[src/rtl/irq_controller.sv]
// Interrupt source for the CP0 handshake: synchronises and edge-detects the
// peripheral lines, masks and prioritises them, and drives ir_in until ack/eoi.
module irq_controller #(
  parameter int NUM_SRC = 8,
  parameter int VEC_W   = 4
) (
  input  logic               clk,
  input  logic               rst,
  input  logic [NUM_SRC-1:0] src,
  input  logic               ack,
  input  logic               eoi,
  input  logic [1:0]         reg_addr,
  input  logic               reg_we,
  input  logic [31:0]        reg_wdata,
  output logic [31:0]        reg_rdata,
  output logic               ir_out,
  output logic [VEC_W-1:0]   vector
);

  typedef enum logic [1:0] {IDLE = 2'd0, REQ = 2'd1, SERVICE = 2'd2} state_t;

  state_t             state_q, state_d;
  logic [NUM_SRC-1:0] s1_q, s2_q, s3_q;
  logic [NUM_SRC-1:0] mask_q, mask_d, pend_q, pend_d;
  logic [NUM_SRC-1:0] req_vec, edge_det, set_v, clr_v;
  logic [VEC_W-1:0]   vec_q, vec_d, insvc_q, insvc_d, win;
  logic               unused_wdata;

  assign edge_det     = s2_q & ~s3_q;
  assign req_vec      = pend_q & mask_q;
  assign unused_wdata = ^reg_wdata[31:NUM_SRC];

  // Scan high to low so the lowest set index is the last one written.
  always_comb begin
    win = '0;
    for (int i = NUM_SRC - 1; i >= 0; i--)
      if (req_vec[i]) win = VEC_W'(i);
  end

  always_comb begin
    state_d = state_q;
    vec_d   = vec_q;
    insvc_d = insvc_q;
    mask_d  = mask_q;
    set_v   = edge_det;
    clr_v   = '0;
    if (reg_we) begin
      case (reg_addr)
        2'd0:    mask_d = reg_wdata[NUM_SRC-1:0];
        2'd1:    clr_v  = reg_wdata[NUM_SRC-1:0];
        2'd3:    set_v  = set_v | reg_wdata[NUM_SRC-1:0];
        default: ;
      endcase
    end
    case (state_q)
      IDLE: begin
        if (|req_vec) begin
          state_d = REQ;
          vec_d   = win;
        end
      end
      REQ: begin
        // The CPU has already committed to the entry once ack arrives, so it
        // outranks a simultaneous withdrawal.
        if (ack) begin
          clr_v   = clr_v | ({{(NUM_SRC-1){1'b0}}, 1'b1} << vec_q);
          insvc_d = vec_q;
          state_d = SERVICE;
        end else if (req_vec == '0) begin
          state_d = IDLE;
        end else begin
          vec_d = win;
        end
      end
      SERVICE: if (eoi) state_d = IDLE;
      default: state_d = IDLE;
    endcase
    // Set after clear so a coincident edge or SWTRIG wins.
    pend_d = (pend_q & ~clr_v) | set_v;
  end

  always_ff @(posedge clk or posedge rst) begin
    if (rst) begin
      s1_q    <= '0;
      s2_q    <= '0;
      s3_q    <= '0;
      mask_q  <= '0;
      pend_q  <= '0;
      insvc_q <= '0;
      vec_q   <= '0;
      state_q <= IDLE;
    end else begin
      s1_q    <= src;
      s2_q    <= s1_q;
      s3_q    <= s2_q;
      mask_q  <= mask_d;
      pend_q  <= pend_d;
      insvc_q <= insvc_d;
      vec_q   <= vec_d;
      state_q <= state_d;
    end
  end

  always_comb begin
    reg_rdata = '0;
    case (reg_addr)
      2'd0: reg_rdata[NUM_SRC-1:0] = mask_q;
      2'd1: reg_rdata[NUM_SRC-1:0] = pend_q;
      2'd2: begin
        reg_rdata[1:0]       = state_q;
        reg_rdata[8 +: VEC_W] = insvc_q;
      end
      default: ;
    endcase
  end

  assign ir_out = (state_q == REQ);
  assign vector = vec_q;

endmodule

[config.mk]
export PLATFORM = ihp-sg13g2
export DESIGN_NAME = irq_controller
export DESIGN_NICKNAME = d
export VERILOG_FILES = /design/src/rtl/irq_controller.sv
export SDC_FILE = /design/constraint.sdc
export NUM_CORES = 1
export LEC_CHECK = 0
export ABC_CLOCK_PERIOD_IN_PS = 1700
export BUFFER_PORTS_ARGS = -buffer_cell sg13g2_buf_2
export CORE_UTILIZATION = 50
export DETAILED_ROUTE_END_ITERATION = 8
export PLACE_DENSITY = 0.81
export SLEW_MARGIN = 25
export SYNTH_ARGS = -nofsm -noshare
export SYNTH_HDL_FRONTEND = slang
export SYNTH_SLANG_ARGS = --single-unit
[constraint.sdc]
create_clock -name clk -period 1.7 [get_ports clk]
set_clock_uncertainty 0.2 [all_clocks]
set_input_delay 0.085 -clock clk [delete_from_list [all_inputs] [get_ports clk]]
set_output_delay 0.085 -clock clk [all_outputs]
set_load 0.02 [all_outputs]
==> out/qor.yml <==
clock_tree:
  cts_resized: 0
  clock_path_buffers: 2
  cts_tree: "done"
  cts_setup_buffers: 0
  clk_latency_ns: 0.23
  clock-root-buffer: "buf_4"
  cts_buffers: 9
  htreeDepth: 3
  path_clk_slew_ns: 0.04
  cts.sinks: 48
grt:
  grt_pass1_vias: 1621
  overflow: 0
  grt_max_degree: 9
  antenna_found_initial: 0
  grt_first_pass_wirelength_mm: 11.2
  grt.total_usage_pct: 6.69
timing:
  fin_crit_ns: 1.28
  holdWs_ns: -0.000746
  rsz0062_at_grt: "no"
  slew_violations: 0
  setup_violations: 0
  finalSetupTns_ns: 0
  drv_fanout: 0
  worst_pin_slew_ns: 0.255
  finalHoldViolCount: 2
  fin_crit_sh_pct: 75.6
  max_freq_mhz: 778
  slew_headroom_pct: 89.8
synth:
  synth_top_flop_cell: "dfrbpq_1"
  synth.avg_cell_area_um2: 18.6
  yosysMostFrequentCell: "dfrbpq_1"
  ys_seq_elements: 48
  yosys_warnings: 1
  yosys-top-cells-area: "dfrbpq_1 (61%), mux2_1 (4.7%), buf_1 (4.2%), a22oi_1 (4.0%), nand2b_1 (3.8%)"
  yosysUniqueCellTypes: 23
  ys_top_cells_by_count: "dfrbpq_1 (48), buf_1 (22), inv_1 (19), nand2b_1 (16)"
  synth_top_area_share_pct: 61.3
  yosysSeqAreaShare_pct: 61.3
  syn_area_mm2: 0.00384
  synth_top_cell_by_area: "dfrbpq_1"
  syn_inst: 206
route:
  wl_mm: 7.18
  viasPerCell: 5.61
  drtPass1Iterations: 6
  ant_nets: 0
  routedWlPerCell_um: 25.6
  drt_iter0_markers: 124
  vias: 1570
  drc: 0
setup_path:
  start_kind: "register"
  worstPathArrival_ns: 1.19
  required_ns: 1.61
  criticalPathCategory: "reg -> reg"
  crit_path_start: "state_q[1]$_DFFE_PP0P_"
  rr_endpoint: "state_q[1]$_DFFE_PP0P_"
  r2r-start: "state_q[1]$_DFFE_PP0P_"
  critPathMaxFanout: 5
  reg2reg_slack_ns: 0.42
  worstRegToRegCells: 5
  crit_path_end_kind: "register"
outcome:
  violations: "hold timing"
  outcome: "finished with violations"
worst_hold_path:
  hold_path_class: "reg -> reg"
  hold_depth: 0
  min_from: "s1_q[0]$_DFF_PP0_"
  holdPathEnd: "s2_q[0]$_DFF_PP0_"
floorplanning:
  rows: 22
  die_width_um: 123
  die-area_mm2: 0.0150
  io_pins: 84
  taps: 0
  die_y_um: 123
  coreArea_mm2: 0.00722
  start_util_pct: 53.1
power_and_ir_drop:
  pwr_density_cell_mw_per_mm2: 608
  leakage_uw: 0.193
  power_uw: 2870
  peakVddDrop_mv: 3.93
cells_and_area:
  seqCellArea_mm2: 0.00235
  drive_gt1_share_pct: 17.5
  final_cells: 280
  n_antenna_cell: 0
  final_nets: 329
  area_delta_synth_final_pct: 23.1
  multi_input_area_mm2: 0.00115
  fill_cells: 332
  fin_area_mm2: 0.00472
placement:
  place_hpwl_mm: 5.38
  port_buffers: 37
  postPlaceCellArea_mm2: 0.00420
  place_congestion: 0.510
  place_inst: 247
run:
  cap_violations: 0
[worst max path at each step]
stage,depth (start not counted),slack (ns),to
global route,5,0.34,state_q[1]$_DFFE_PP0P_
global placement,5,0.58,mask_q[1]$_DFFE_PP0P_
detailed placement,5,0.56,mask_q[6]$_DFFE_PP0P_
CTS,5,0.43,state_q[1]$_DFFE_PP0P_
floorplan,1,0.37,insvc_q[0]$_DFFE_PP0P_
finish,5,0.42,state_q[1]$_DFFE_PP0P_
[critical path, cell delays in order, from the launching register on]
cell and delay, ns:
dfrbpq_1 0.21, nand2b_1 0.14, inv_2 0.07, nand2_2 0.10, o21ai_1 0.06, dlygate4sd3_1 0.38
[placed cells by master, fill, tap and decap left out]
master         instances
nand2_2                1
tielo                 22
inv_2                  1
dlygate4sd3_1         24
a21o_1                 1
nand2b_1              16
nand3_1                1
dfrbpq_1              48
buf_2                 37
nor2b_1                6
nand2_1               14
and4_1                 1
buf_1                 10
a21oi_1               12
inv_1                 19
buf_4                  9
and2_1                 8
a22oi_1               14
and3_1                 3
nor2_1                 2
a221oi_1               9
nor3_1                 2
o21ai_1                9
mux2_1                10
buf_8                  1
[layout make-up]
type | instances | area share [%]
clock buffers | 9 | 2.77
inverters | 20 | 2.34
multi-input cells | 109 | 24.3
flip-flops and latches | 48 | 49.8
tie cells | 22 | 3.38
repair buffers | 72 | 17.4
[kinds of logic after synthesis]
group / Yosys count / synth area share (%)
AOI/OAI and AO/OA: 45 / 12.7
buffers and inverters: 48 / 8.61
DFF: 48 / 61.3
muxes: 10 / 4.73
other: 1 / 0.189
and+or+nand+nor: 54 / 12.5
[metrics by stage]
| stage | util, % | worst slack, ns |
|---|---|---|
| after floorplan | - | 0.368 |
| after global placement | 58.1 | 0.576 |
| after detailed placement | 58.1 | 0.557 |
| after CTS | 65.4 | 0.434 |
| after global routing | 65.4 | 0.345 |
| final | 65.4 | 0.415 |
[report_power, final]
group | internal [uW] | switching [uW]
sequential | 1750 | 114
clock | 194 | 224
combinational | 271 | 320
[registers in the layout (all words and copies together) (netlist names)]
register and count:
s1_q 8, pend_q 8, state_q 2, s2_q 8
mask_q 8, insvc_q 3, s3_q 8, vector 3
[layer usage]
layer,up-vias,track usage [%],wire length [um]
Metal5,-,0,0
Metal3,27,10.2,3030
Metal2,697,17.5,4040
Metal1,846,-,-
Metal4,0,0,108
[timing repair]
item                                    in CTS  in global routing
hold buffers                                24                  0
hold endpoints to repair                    36                  0
endpoints found under the setup margin       0                  0
Power figures use the tool's default switching activity.
